$ cat config.mk
export PLATFORM = asap7
export DESIGN_NAME = alu_cmd_sequencer
export DESIGN_NICKNAME = d
export VERILOG_FILES = /design/src/rtl/alu_cmd_sequencer.sv
export SDC_FILE = /design/constraint.sdc
export NUM_CORES = 1
export LEC_CHECK = 0
export BUFFER_PORTS_ARGS = -buffer_cell BUFx4_ASAP7_75t_R
export CAP_MARGIN = 25
export CORE_ASPECT_RATIO = 1.4
export CORE_MARGIN = 0.75
export CORE_UTILIZATION = 50
export CORNER = TC
export CTS_CLUSTER_SIZE = 20
export DETAILED_ROUTE_END_ITERATION = 8
export PLACE_DENSITY_LB_ADDON = 0.2
export SYNTH_ARGS = -nofsm -noshare
export SYNTH_HDL_FRONTEND = slang
export SYNTH_SLANG_ARGS = --single-unit
$ cat constraint.sdc
# times in ps, capacitances in fF
create_clock -name clk -period 310 [get_ports clk]
set_clock_uncertainty 10 [all_clocks]
set_input_delay 93 -clock clk [delete_from_list [all_inputs] [get_ports clk]]
set_output_delay 93 -clock clk [all_outputs]
set_load 5 [all_outputs]
$ cat src/rtl/alu_cmd_sequencer.sv
`default_nettype none
// ============================================================================
// Module   : alu_cmd_sequencer
// Purpose  : Command sequencer and result register around a combinational
//            4-bit ALU. Commands arrive on a valid/ready port into a small
//            FIFO. Each popped command drives the ALU for one cycle against
//            the internal accumulator. The result is written back and then
//            offered on a valid/ready result port.
// Revision : 1.0 - initial release
// ----------------------------------------------------------------------------
// Parameters
//   FIFO_DEPTH : buffered commands (power of two, >= 2)
//   DATA_W     : datapath width (must be 4 to match the ALU)
// Ports
//   clk, rst              : clock (rising edge), async active-high reset
//   cmd_valid/cmd_ready   : command handshake
//   cmd_load/op/data      : load flag, ALU_Sel code, B operand or load value
//   alu_a/alu_b/alu_sel   : to the ALU (A is the accumulator)
//   alu_out/alu_carry     : from the ALU
//   res_valid/res_ready   : result handshake
//   res_data/carry/zero   : new accumulator, carry/borrow flag, zero flag
//   res_ovf               : signed overflow flag (only with ALU_CMD_OVF_EN)
//   acc                   : current accumulator, for debug
// Build option
//   ALU_CMD_OVF_EN        : when defined, adds the res_ovf output and logic
// ============================================================================
module alu_cmd_sequencer #(
    parameter int FIFO_DEPTH = 4,
    parameter int DATA_W     = 4
) (
    input  logic              clk,
    input  logic              rst,
    input  logic              cmd_valid,
    output logic              cmd_ready,
    input  logic              cmd_load,
    input  logic [2:0]        cmd_op,
    input  logic [DATA_W-1:0] cmd_data,
    output logic [DATA_W-1:0] alu_a,
    output logic [DATA_W-1:0] alu_b,
    output logic [2:0]        alu_sel,
    input  logic [DATA_W-1:0] alu_out,
    input  logic              alu_carry,
    output logic              res_valid,
    input  logic              res_ready,
    output logic [DATA_W-1:0] res_data,
    output logic              res_carry,
    output logic              res_zero,
`ifdef ALU_CMD_OVF_EN
    output logic              res_ovf,
`endif
    output logic [DATA_W-1:0] acc
);

    localparam int c_PTR_W = $clog2(FIFO_DEPTH);
    localparam int c_CNT_W = c_PTR_W + 1;
    localparam int c_ENT_W = DATA_W + 4;   // {load, op[2:0], data}
    localparam int c_MSB   = DATA_W - 1;

    localparam logic [c_CNT_W-1:0] c_FULL   = c_CNT_W'(FIFO_DEPTH);
    localparam logic [2:0]         c_OP_ADD = 3'b000;
    localparam logic [2:0]         c_OP_SUB = 3'b001;

    typedef enum logic [1:0] {
        ST_IDLE = 2'd0,
        ST_EXEC = 2'd1,
        ST_HOLD = 2'd2
    } state_t;

    // ------------------------------------------------------------------
    // Registers and wires
    // ------------------------------------------------------------------
    state_t               r_state;
    state_t               w_state_nxt;

    logic [c_ENT_W-1:0]   r_fifo_mem [FIFO_DEPTH];
    logic [c_PTR_W-1:0]   r_wr_ptr;
    logic [c_PTR_W-1:0]   r_rd_ptr;
    logic [c_CNT_W-1:0]   r_count;

    logic [DATA_W-1:0]    r_alu_b;
    logic [2:0]           r_alu_sel;
    logic                 r_load;
    logic [DATA_W-1:0]    r_acc;
    logic [DATA_W-1:0]    r_res_data;
    logic                 r_res_carry;
    logic                 r_res_zero;
    logic                 r_res_valid;

    logic                 w_push;
    logic                 w_pop;
    logic                 w_exec;
    logic                 w_release;
    logic [c_ENT_W-1:0]   w_head;
    logic [DATA_W-1:0]    w_acc_nxt;
    logic                 w_carry_nxt;
    logic                 w_op_arith;

    // ------------------------------------------------------------------
    // Command FIFO
    // ------------------------------------------------------------------
    assign cmd_ready = (r_count != c_FULL);
    assign w_push    = cmd_valid && cmd_ready;
    assign w_head    = r_fifo_mem[r_rd_ptr];

    // Storage carries no reset: only entries below r_count are ever read.
    always_ff @(posedge clk) begin
        if (w_push) begin
            r_fifo_mem[r_wr_ptr] <= {cmd_load, cmd_op, cmd_data};
        end
    end

    // Pointers wrap naturally because FIFO_DEPTH is a power of two. The pop
    // decision looks only at the registered count, so a freshly pushed entry
    // becomes visible one cycle later (no bypass path).
    always_ff @(posedge clk or posedge rst) begin
        if (rst) begin
            r_wr_ptr <= '0;
            r_rd_ptr <= '0;
            r_count  <= '0;
        end else begin
            if (w_push) begin
                r_wr_ptr <= r_wr_ptr + c_PTR_W'(1);
            end
            if (w_pop) begin
                r_rd_ptr <= r_rd_ptr + c_PTR_W'(1);
            end
            case ({w_push, w_pop})
                2'b10:   r_count <= r_count + c_CNT_W'(1);
                2'b01:   r_count <= r_count - c_CNT_W'(1);
                default: r_count <= r_count;
            endcase
        end
    end

    // ------------------------------------------------------------------
    // Sequencer state machine
    // ------------------------------------------------------------------
    always_ff @(posedge clk or posedge rst) begin
        if (rst) begin
            r_state <= ST_IDLE;
        end else begin
            r_state <= w_state_nxt;
        end
    end

    always_comb begin
        w_state_nxt = r_state;
        w_pop       = 1'b0;
        w_exec      = 1'b0;
        w_release   = 1'b0;
        case (r_state)
            ST_IDLE: begin
                if (r_count != '0) begin
                    w_pop       = 1'b1;
                    w_state_nxt = ST_EXEC;
                end
            end
            ST_EXEC: begin
                // ALU inputs were registered on the pop, so alu_out is
                // already settled for this cycle.
                w_exec      = 1'b1;
                w_state_nxt = ST_HOLD;
            end
            ST_HOLD: begin
                if (res_ready) begin
                    w_release   = 1'b1;
                    w_state_nxt = ST_IDLE;
                end
            end
            default: begin
                w_state_nxt = ST_IDLE;
            end
        endcase
    end

    // ------------------------------------------------------------------
    // Result computation
    // ------------------------------------------------------------------
    // Carry_Out is only meaningful for add and sub; for every other op the
    // ALU leaves it undriven, so the flag simply holds its previous value.
    assign w_op_arith  = !r_load && ((r_alu_sel == c_OP_ADD) || (r_alu_sel == c_OP_SUB));
    assign w_acc_nxt   = r_load ? r_alu_b : alu_out;
    assign w_carry_nxt = w_op_arith ? alu_carry : r_res_carry;

    always_ff @(posedge clk or posedge rst) begin
        if (rst) begin
            r_alu_b     <= '0;
            r_alu_sel   <= 3'b000;
            r_load      <= 1'b0;
            r_acc       <= '0;
            r_res_data  <= '0;
            r_res_carry <= 1'b0;
            r_res_zero  <= 1'b0;
            r_res_valid <= 1'b0;
        end else begin
            if (w_pop) begin
                r_load    <= w_head[c_ENT_W-1];
                r_alu_sel <= w_head[DATA_W+2:DATA_W];
                r_alu_b   <= w_head[DATA_W-1:0];
            end
            if (w_exec) begin
                r_acc       <= w_acc_nxt;
                r_res_data  <= w_acc_nxt;
                r_res_carry <= w_carry_nxt;
                r_res_zero  <= (w_acc_nxt == '0);
                r_res_valid <= 1'b1;
            end else if (w_release) begin
                r_res_valid <= 1'b0;
            end
        end
    end

`ifdef ALU_CMD_OVF_EN
    // Two's-complement overflow: operands of equal sign for add (opposite
    // sign for sub) producing a result whose sign differs from A.
    logic w_ovf_nxt;
    logic r_res_ovf;

    always_comb begin
        w_ovf_nxt = 1'b0;
        if (!r_load) begin
            if (r_alu_sel == c_OP_ADD) begin
                w_ovf_nxt = (r_acc[c_MSB] == r_alu_b[c_MSB]) && (alu_out[c_MSB] != r_acc[c_MSB]);
            end else if (r_alu_sel == c_OP_SUB) begin
                w_ovf_nxt = (r_acc[c_MSB] != r_alu_b[c_MSB]) && (alu_out[c_MSB] != r_acc[c_MSB]);
            end
        end
    end

    always_ff @(posedge clk or posedge rst) begin
        if (rst) begin
            r_res_ovf <= 1'b0;
        end else if (w_exec) begin
            r_res_ovf <= w_ovf_nxt;
        end
    end

    assign res_ovf = r_res_ovf;
`endif

    // ------------------------------------------------------------------
    // Outputs
    // ------------------------------------------------------------------
    assign alu_a     = r_acc;
    assign alu_b     = r_alu_b;
    assign alu_sel   = r_alu_sel;
    assign acc       = r_acc;
    assign res_valid = r_res_valid;
    assign res_data  = r_res_data;
    assign res_carry = r_res_carry;
    assign res_zero  = r_res_zero;

endmodule

`default_nettype wire
# Word-level counts from Yosys, hierarchy flattened
# Memories as Yosys holds them, arrays and structs flattened. A register that Yosys moved wholly into a read port is not among the register bits.
# Index checks and enable logic that the tools add are counted.
word_totals:
  ff_bits: 16
  ram_bits: 32
  inputBits: 17
  out_inout_bits: 23
  elab_cells: 47
  memories: 1
mem_list:
  columns: ["memory", "depth", "word_bits", "rd", "rd_ports_with_merged_regs", "wr", "line", "source"]
  rows:
  - ["r_fifo_mem", 4, 8, 1, 1, 1, "75", "logic [c_ENT_W-1:0] r_fifo_mem [FIFO_DEPTH];"]
op_classes:
  addsub: 4
  n_eq_ne: 8
  n_mux: 14
  n_reduce_logical: 12
ops:
  columns: ["cell", "count"]
  rows:
  - ["2-to-1 mux 1 bit", 9]
  - ["case mux 2 bit (3 select lines)", 1]
  - ["case mux 3 bit (2 select lines)", 1]
  - ["adder 2 x 1 -> 2 bit, second input constant", 2]
  - ["equality test 2 x 1 -> 1 bit, second input constant", 2]
  - ["equality test 2 bit, second input constant", 2]
  - ["logical NOT 4 bit", 1]
  - ["2-to-1 mux 2 bit", 2]
  - ["2-to-1 mux 4 bit", 1]
  - ["inequality test 2 bit, second input constant", 2]
  - ["AND reduction 2 bit", 2]
  - ["nonzero test 2 bit", 2]
  - ["adder 3 x 1 -> 3 bit, second input constant", 1]
  - ["equality test 3 x 1 -> 1 bit, second input constant", 1]
  - ["logical NOT 3 bit", 1]
  - ["inequality test 3 bit, second input constant", 1]
  - ["nonzero test 3 bit", 1]
  - ["subtractor 3 x 1 -> 3 bit, second input constant", 1]
  - ["logical AND 1 bit", 2]
  - ["logical NOT 2 bit", 1]
  - ["logical NOT 1 bit", 1]
  - ["logical OR 1 bit", 1]

# Logic depth before layout (Yosys ltp)
# Gate-level depths: netlist of the first run.
depth:
  depth_word: 5
  mapped_depth: 6
  mapped_depth_nobuf: 5

# Worst setup path after synthesis of the first run
# OpenSTA, ideal clock, no wires.
synth_path:
  kind: "register -> output"
  start: "register r_count[0]"
  end: "output port cmd_ready"
  arrival_time_ps: 141.0
  required_time_ps: 207.0
  path_slack_ps: 66.0
  stages_incl_launch_ff: 3
  n_path_buf: 0
  path_cell_list: "DFFASRHQNx1 > AND2x2 > NAND2x1"
synth_between:
  elab_chain_cells: 1
synth_lines:
  columns: ["item", "line", "source"]
  rows:
  - ["from (decl)", "78", "logic [c_CNT_W-1:0] r_count;"]
  - ["from (signal assigned)", "128", "2'b10: r_count <= r_count + c_CNT_W'(1);"]
  - ["from (signal assigned)", "129", "2'b01: r_count <= r_count - c_CNT_W'(1);"]
  - ["from (signal assigned)", "130", "default: r_count <= r_count;"]
  - ["inequality test 3 bit", "101", "assign cmd_ready = (r_count != c_FULL);"]
  - ["to (decl)", "34", "output logic cmd_ready,"]
# No other way between the ends.

# Final worst setup path of the first run
# Ends and elaborated chain as after synthesis.

==> results.toml, run 1 <==
[outcome]
outcome = "finished, final reports clean"

[floorplan]
start_util_pct = 50.9
placementRows = 39
ioPinCount = 40
die_w_um = 9.11
dieHeight_um = 12.1
dieArea_um2 = 111
core_um2 = 79.6

[worst_setup_path]
cp.required_ps = 207
cp.arrival_ps = 198
critPathSlowestCell = "DFFASRHQNx1"
crit_path_end_kind = "output port"
path_max_fanout = 2
slowest_delay_ps = 71
crit_type = "reg -> out"
crit_path_start_kind = "flop"
crit_path_cell_trace = "AND2x2, NAND2x1, BUFx4"

[final_layout]
area_growth_pct = 14.5
drive_gt1_share_pct = 30.8
layout.nets = 376
fillers = 456
multiInputGateArea_um2 = 16.9
num_antenna_cells = 0
register_area_um2 = 18.4

[timing]
setup_violations = 0
fin_crit_ps = 301
tns_ps = 0
worst_slew_pin_slew_ps = 103
fin_crit_sh_pct = 97.1
clock.fmax_mhz = 3320
maxSlewHeadroom_pct = 67.7
hold_viol = 0
slew_violations = 0

[clock_tree]
clkTransAtPathRegs_ps = 48
cts_root_buf = "BUFx2"
clockBufferDepth = 2
numCtsBuffers = 5
cts_tree = "done"
clkLatencyLatePin_ps = 61
htreeDepth = 2
clkSinkCount = 56

[power_and_ir_drop]
pwr-share-seq_pct = 37.7
netSwitchingPower_mw = 0.491
vdd_drop_max_uv = 5260
intPower_mw = 0.753
switching_share_pct = 39.5
p_comb_share_pct = 55.2
clkPwrFrac_pct = 7.1
power_density_nw_per_um2 = 26800
power.leakage_nw = 33.8
finalPower_mw = 1.24

[min_path]
hold_path.class = "in -> reg"

[detailed_routing]
first_iter_violations = 45
drc = 0
drtAntennaViolNets = 0
vias = 2586
wl_m2_um = 246
via_per_inst = 5.90
wl_per_cell_um = 1.46
wirelength_um = 640
drt-pass1-iter-count = 2
dr_wl_m3_um = 329
wl_m4_um = 51

[logic_synthesis]
yosysSeqAreaShare_pct = 45.5
syn_inst = 302
ys_seq_elements = 56
synth_top_area_cell = "DFFHQNx1"
syn_area_per_cell_um2 = 0.134
netlist_top_cells_area = "DFFHQNx1, DFFASRHQNx1, OA211x2"
synth_top_area_share_pct = 23.0
yosysWarnings = 1
ys_types = 29
synth_area_um2 = 40.5

[global_routing]
grt_max_degree = 34
grt_overflow_total = 0
grt_pass1_wl_um = 1090
grt_pass1_vias = 2550
grt_usage_pct = 7.59

[placed_design]
dp_hpwl_um = 495
numPortBuffers = 39
place.gp.congestion = 0.525

[run]
drv_cap = 0
critical path: cells and delay by family, from the launching register on:
kind,cells,cell delay (ps)
buffers and inverters,1,30
DFF,1,71
and+or+nand+nor,2,38
cell type report:
cell class / count / share of cell area, %
well taps: 78 / 4.90
clock inverters: 3 / 0.471
tie cells: 24 / 2.26
flip-flops and latches: 56 / 39.7
multi-input cells: 173 / 36.5
repair buffers: 49 / 10.5
clock buffers: 5 / 0.786
inverters: 50 / 4.87
placed cells by master, fill, tap and decap left out, drive strengths merged:
cell,instances
DFFASRHQN,24
AND3,18
AND2,5
DFFHQN,32
OR5,1
BUF,54
AOI21,4
AO21,36
OA21,12
NAND2,28
XNOR2,4
NOR2,19
OR4,1
AND5,1
OR3,16
OA211,25
TIEHI,24
AND4,3
INV,53
logic make-up after synthesis:
group                     after synthesis  share of synthesized area [%]
xor gates and xnor gates                4                           1.66
AOI/OAI and AO/OA                      77                           19.3
other                                   1                          0.108
and+or+nand+nor                        92                           20.9
DFF                                    56                           45.5
buffers and inverters                  72                           12.6
per-layer routing:
metal	vias up	share of wire, %	global-route usage, %
M7	-	0	0
M6	0	0	0
M5	0	2.0	1.85
M4	15	8.0	2.09
M3	112	51	16.9
M2	1391	38	15.8
M1	1068	-	-
timing repair:
action | 4_1_cts | 5_1_grt
hold buffers | 0 | 0
gates resized for setup | 0 | 1
setup endpoints to repair | 0 | 1
setup buffers | 0 | 1
cells in the mapped netlist, drive strengths merged:
| master | instances |
|---|---|
| AND3 | 18 |
| OR3 | 16 |
| NOR2 | 19 |
| TIEHI | 1 |
| OA211 | 25 |
| AO21 | 36 |
| DFFASRHQN | 24 |
| OA21 | 12 |
| OR5 | 1 |
| AND4 | 3 |
| DFFHQN | 32 |
| INV | 50 |
| AND5 | 1 |
| OR4 | 1 |
| AND2 | 5 |
| AOI21 | 4 |
| NAND2 | 28 |
| BUF | 22 |
| XNOR2 | 4 |
path summary, 6_finish.rpt:
| kind | startpoint | endpoint | slack [ps] | cells after the start |
|---|---|---|---|---|
| worst max-delay path | r_count[0] | cmd_ready | 9 | 3 |
| worst min-delay path | res_ready | r_state[1] | 44 | 3 |
| worst max register to register | r_state[1] | alu_b[1] | 49 | 5 |
| worst min register to register | res_data[1] | res_data[1] | 44 | 1 |
| max in group asynchronous | rst | r_rd_ptr[1] | 210 | 3 |
| min in group asynchronous | rst | r_wr_ptr[1] | 51 | 3 |
through the flow:
step           setup WS [ps]  util [%]  hold slack [ps]  instance area, um^2  instances
3_5_place_dp            49.1      57.4             47.9                 45.7        429
5_1_grt               -0.572      58.3             39.0                 46.4        438
4_1_cts                 1.86      58.2             42.0                 46.3        437
6_report                8.84      58.3             43.6                 46.4        438
2_1_floorplan           66.0         -             46.0                 41.5        325
3_3_place_gp            50.0      57.4             47.7                 45.7        429
registers in the layout, summed over array words and instances, names as in the netlist:
register    count
alu_sel         3
res_data        4
r_wr_ptr        2
r_fifo_mem     32
res_zero        1
r_state         2
alu_b           4
r_count         3
res_carry       1
r_rd_ptr        2
res_valid       1
r_load          1
power groups by stage:
stage | Sequential [mW] | Clock [mW] | Combinational (mW)
floorplan | 0.482 | 0 | 0.613
global placement | 0.479 | 0 | 0.680
detailed placement | 0.480 | 0 | 0.685
CTS | 0.469 | 0.0903 | 0.687
global route | 0.476 | 0.0957 | 0.722
finish | 0.469 | 0.0889 | 0.687
No activity file was read; power rests on OpenSTA's default activity.
==> run 2: changes to the inputs <==
- PLACE_DENSITY: unset -> 0.72
- PLACE_DENSITY_LB_ADDON: 0.2 -> unset
==> results.toml, run 2 (same netlist as run 1, synthesis figures left out) <==
[outcome]
outcome = "finished, final reports clean"

[final_layout]
multiInputGateArea_um2 = 16.9
layout.nets = 377
final_cell_mix = "INVx1, BUFx4, AO21x1"
area_growth_pct = 15.8
drive_gt1_share_pct = 30.7
final_common_cell = "INVx1"
fillers = 452
num_antenna_cells = 0
register_area_um2 = 18.4
regMostFlops = "r_fifo_mem"
largest_register_ffs = 32
fin_area_um2 = 46.9

[timing]
fin_crit_ps = 299
clock.fmax_mhz = 3340
maxSlewHeadroom_pct = 67.8
layout_setup_ws_ps = 10.8
fin_crit_sh_pct = 96.5
worst_slew_pin_slew_ps = 103
rsz0062_at_grt = "false"
hold_viol = 0
setup_violations = 0
tns_ps = 0
slew_violations = 0

[power_and_ir_drop]
pwr-share-seq_pct = 36.5
power_density_nw_per_um2 = 27300
finalPower_mw = 1.28
power.leakage_nw = 34.6
vdd_drop_max_uv = 5350
p_comb_share_pct = 53.9
intPower_mw = 0.791
clkPwrFrac_pct = 9.6
netSwitchingPower_mw = 0.489
switching_share_pct = 38.2

[detailed_routing]
drc = 0
drtAntennaViolNets = 0
first_iter_violations = 63
drt-pass1-iter-count = 3
vias = 2611
wl_per_cell_um = 1.50
wirelength_um = 658
wl_m2_um = 246
wl_m4_um = 47
via_per_inst = 5.95
dr_wl_m3_um = 349

[floorplan]
placementRows = 39
die_w_um = 9.11
dieHeight_um = 12.1
ioPinCount = 40
start_util_pct = 50.9
dieArea_um2 = 111
core_um2 = 79.6

[clock_tree]
clkSinkCount = 56
numCtsBuffers = 5
cts_tree = "done"
clkTransAtPathRegs_ps = 48
htreeDepth = 2
clockBufferDepth = 2
cts_root_buf = "BUFx2"
cts_hold_buf = 0
clkLatencyLatePin_ps = 60

[global_routing]
grt_overflow_total = 0
grt_pass1_wl_um = 1110
grt_pass1_vias = 2515
grt_max_degree = 34
grt_usage_pct = 7.82

[worst_setup_path]
cp.arrival_ps = 196
crit_path_start_kind = "flop"
path_max_fanout = 3
timing.rr.start = "r_state[1]"
cp.required_ps = 207
reg2regPathDepth = 5
crit_type = "reg -> out"
crit_path_end_kind = "output port"
reg2reg_to = "r_rd_ptr[1]"
r2r_slack_ps = 37

[min_path]
worstHoldEndpoint = "res_data[1]"
hold_depth = 1
hold_path.class = "reg -> reg"
min-delay-start = "res_data[1]"

[placed_design]
numPortBuffers = 39
place_area_um2 = 45.5
place.gp.congestion = 0.537
dp_hpwl_um = 503
place_ws_ps = 45.3

[run]
drv_cap = 0
==> run 2: power groups by stage <==
stage | logic [mW] | registers, mW | clock network (mW)
5_1_grt | 0.725 | 0.475 | 0.131
2_1_floorplan | 0.613 | 0.482 | 0
4_1_cts | 0.685 | 0.468 | 0.125
3_3_place_gp | 0.672 | 0.480 | 0
6_report | 0.689 | 0.468 | 0.123
3_5_place_dp | 0.677 | 0.482 | 0
==> run 2: worst max path at each step <==
stage                from               end  slack, ps
3_3_place_gp    cmd_valid  r_fifo_mem[3][6]         48
4_1_cts        r_count[0]         cmd_ready          3
6_report       r_count[1]         cmd_ready         11
5_1_grt        r_count[1]         cmd_ready       0.09
2_1_floorplan  r_count[0]         cmd_ready         66
3_5_place_dp   r_state[1]       r_rd_ptr[1]         45
==> run 2: cell type report <==
class	instances	area share [%]
Multi-Input combinational cell	173	36.1
Tie cell	24	2.24
Timing Repair Buffer	50	10.6
Clock buffer	8	2.11
Inverter	50	4.79
Tap cell	78	4.85
Sequential cell	56	39.3
==> run 2: repair_timing <==
item                                    4_1_cts  5_1_grt
endpoints found under the setup margin        1        1
pin swaps                                     0        1
setup buffers                                 1        3
gates resized for setup                       0        1
==> run 2: critical path: stages, from the launching register on <==
cell and delay, ps:
DFFASRHQNx1 70, AND2x2 31, NAND2x1 13, BUFx4f 24
==> run 2: per-layer routing <==
layer / track usage [%] / part of all wire, % / up-vias
M3: 16.8 / 53 / 88
M7: 0 / 0 / -
M2: 16.9 / 37 / 1438
M6: 0 / 0 / 0
M4: 1.90 / 7.1 / 14
M5: 2.38 / 2.3 / 0
M1: - / - / 1071
==> run 2: per-stage QoR <==
step / cells / hold slack, ps / util [%]
5_1_grt: 439 / 40.0 / 58.9
6_report: 439 / 44.5 / 58.9
2_1_floorplan: 325 / 46.0 / -
3_3_place_gp: 427 / 48.0 / 57.2
3_5_place_dp: 427 / 48.1 / 57.2
4_1_cts: 436 / 42.9 / 58.6
==> run 3: changes to the inputs <==
- BUFFER_PORTS_ARGS: -buffer_cell BUFx4_ASAP7_75t_R -> unset
- CTS_CLUSTER_SIZE: 20 -> 30
- DONT_BUFFER_PORTS: unset -> 1
- PLACE_DENSITY: 0.72 -> 0.68
==> results.toml, run 3 (same netlist as run 1, synthesis figures left out) <==
[detailed_routing]
vias = 2387
first_iter_violations = 66
wl_m4_um = 55
drtAntennaViolNets = 0
drc = 0
wl_per_cell_um = 1.48
dr_wl_m3_um = 304
drt-pass1-iter-count = 3
wirelength_um = 593
via_per_inst = 5.95
wl_m2_um = 215

[floorplan]
dieHeight_um = 12.1
die_w_um = 9.11
ioPinCount = 40
start_util_pct = 50.9
dieArea_um2 = 111
placementRows = 39
core_um2 = 79.6

[power_and_ir_drop]
netSwitchingPower_mw = 0.469
pwr-share-seq_pct = 40.1
power.leakage_nw = 29.0
clkPwrFrac_pct = 7.5
vdd_drop_max_uv = 5280
p_comb_share_pct = 52.4
power_density_nw_per_um2 = 27400
switching_share_pct = 40.2
intPower_mw = 0.698

[clock_tree]
clkTransAtPathRegs_ps = 47
cts_resized = 0
cts_hold_buf = 0
htreeDepth = 2
numCtsBuffers = 5
clkLatencyLatePin_ps = 59
cts_root_buf = "BUFx2"
cts_setup_buffers = 3
clockBufferDepth = 2
clkSinkCount = 56
cts_tree = "done"

[worst_setup_path]
crit_type = "reg -> out"
reg2reg_to = "alu_sel[1]"
crit_path_start_kind = "flop"
cp.required_ps = 207
r2r_slack_ps = 56
reg2regPathDepth = 5
crit_start = "r_count[2]"
timing.rr.start = "r_state[1]"
path_max_fanout = 5
cp.arrival_ps = 189
crit_path_end_kind = "output port"

[global_routing]
grt_pass1_wl_um = 987
grt_usage_pct = 7.02
grt_max_degree = 34
grt_pass1_vias = 2244
grt_overflow_total = 0

[final_layout]
fin_area_um2 = 42.6
final_common_cell = "INVx1"
drive_gt1_share_pct = 22.6
num_antenna_cells = 0
area_growth_pct = 5.11
layout.nets = 339
fillers = 441
final_cell_mix = "INVx1, AO21x1, DFFHQNx1"
largest_register_ffs = 32
regMostFlops = "r_fifo_mem"

[timing]
rsz0062_at_grt = "false"
slew_violations = 0
clock.fmax_mhz = 3430
tns_ps = 0
fin_crit_sh_pct = 94.1
fin_crit_ps = 292
hold_viol = 0
setup_violations = 0
maxSlewHeadroom_pct = 36.4
worst_slew_pin_slew_ps = 203

[min_path]
hold_depth = 1
min-delay-start = "cmd_op[0]"
worstHoldEndpoint = "r_fifo_mem[3][4]"
hold_path.class = "in -> reg"

[placed_design]
place.gp.congestion = 0.496
numPortBuffers = 0
dp_hpwl_um = 456
place_area_um2 = 41.7

[run]
drv_cap = 0

[outcome]
outcome = "finished, final reports clean"
==> run 3: cell types whose count changed in the layout (fill, tap and decap cells not counted) <==
| cell | before | now |
|---|---|---|
| INVx3 | 0 | 1 |
| BUFx4f | 2 | 0 |
| BUFx24 | 1 | 0 |
| BUFx4 | 38 | 0 |
| BUFx3 | 11 | 12 |
| BUFx2 | 6 | 7 |
==> run 3: area by class of cell <==
class	instances	area, um^2	area share [%]
tie cells	24	1.05	2.47
flip-flops and latches	56	18.4	43.3
well taps	78	2.27	5.34
multi-input cells	173	16.9	39.8
clock buffers	7	0.510	1.20
inverters	50	2.25	5.27
clock inverters	1	0.0729	0.171
repair buffers	12	1.05	2.47
==> run 3: per-layer routing <==
layer | part of all wire (%) | vias up | global-route usage (%)
M7 | 0 | - | 0
M6 | 0 | 0 | 0
M5 | 2.9 | 0 | 2.15
M4 | 9.3 | 17 | 2.44
M3 | 51 | 113 | 14.9
M2 | 36 | 1263 | 14.7
M1 | - | 994 | -
==> run 3: worst max-delay path by stage <==
| stage | slack, ps | cells after the start | end |
|---|---|---|---|
| floorplan | 66 | 2 | cmd_ready |
| global placement | 62 | 2 | cmd_ready |
| detailed placement | 58 | 2 | cmd_ready |
| CTS | 17 | 2 | cmd_ready |
| global route | 8 | 2 | cmd_ready |
| finish | 18 | 2 | cmd_ready |
==> run 3: worst max-delay path, stage by stage, from the launching register on <==
cell,delay [ps]
DFFASRHQNx1,68
INVx1,24
NAND2x1,38
==> run 3: through the flow <==
stage / setup slack (ps) / util, % / hold WS, ps / cells / total power, mW
finish: 18.2 / 53.5 / 20.1 / 401 / 1.17
global route: 8.32 / 53.5 / 14.1 / 401 / 1.22
CTS: 16.6 / 53.5 / 18.0 / 401 / 1.17
detailed placement: 57.7 / 52.4 / 48.1 / 390 / 1.08
global placement: 62.0 / 52.4 / 47.8 / 390 / 1.08
floorplan: 66.0 / - / 46.0 / 325 / 1.09
==> run 3: power groups by stage <==
stage | sequential, mW | clock, mW | combinational, mW
floorplan | 0.482 | 0 | 0.613
global placement | 0.485 | 0 | 0.592
detailed placement | 0.487 | 0 | 0.598
CTS | 0.468 | 0.0908 | 0.616
global route | 0.474 | 0.0971 | 0.645
finish | 0.467 | 0.0876 | 0.612
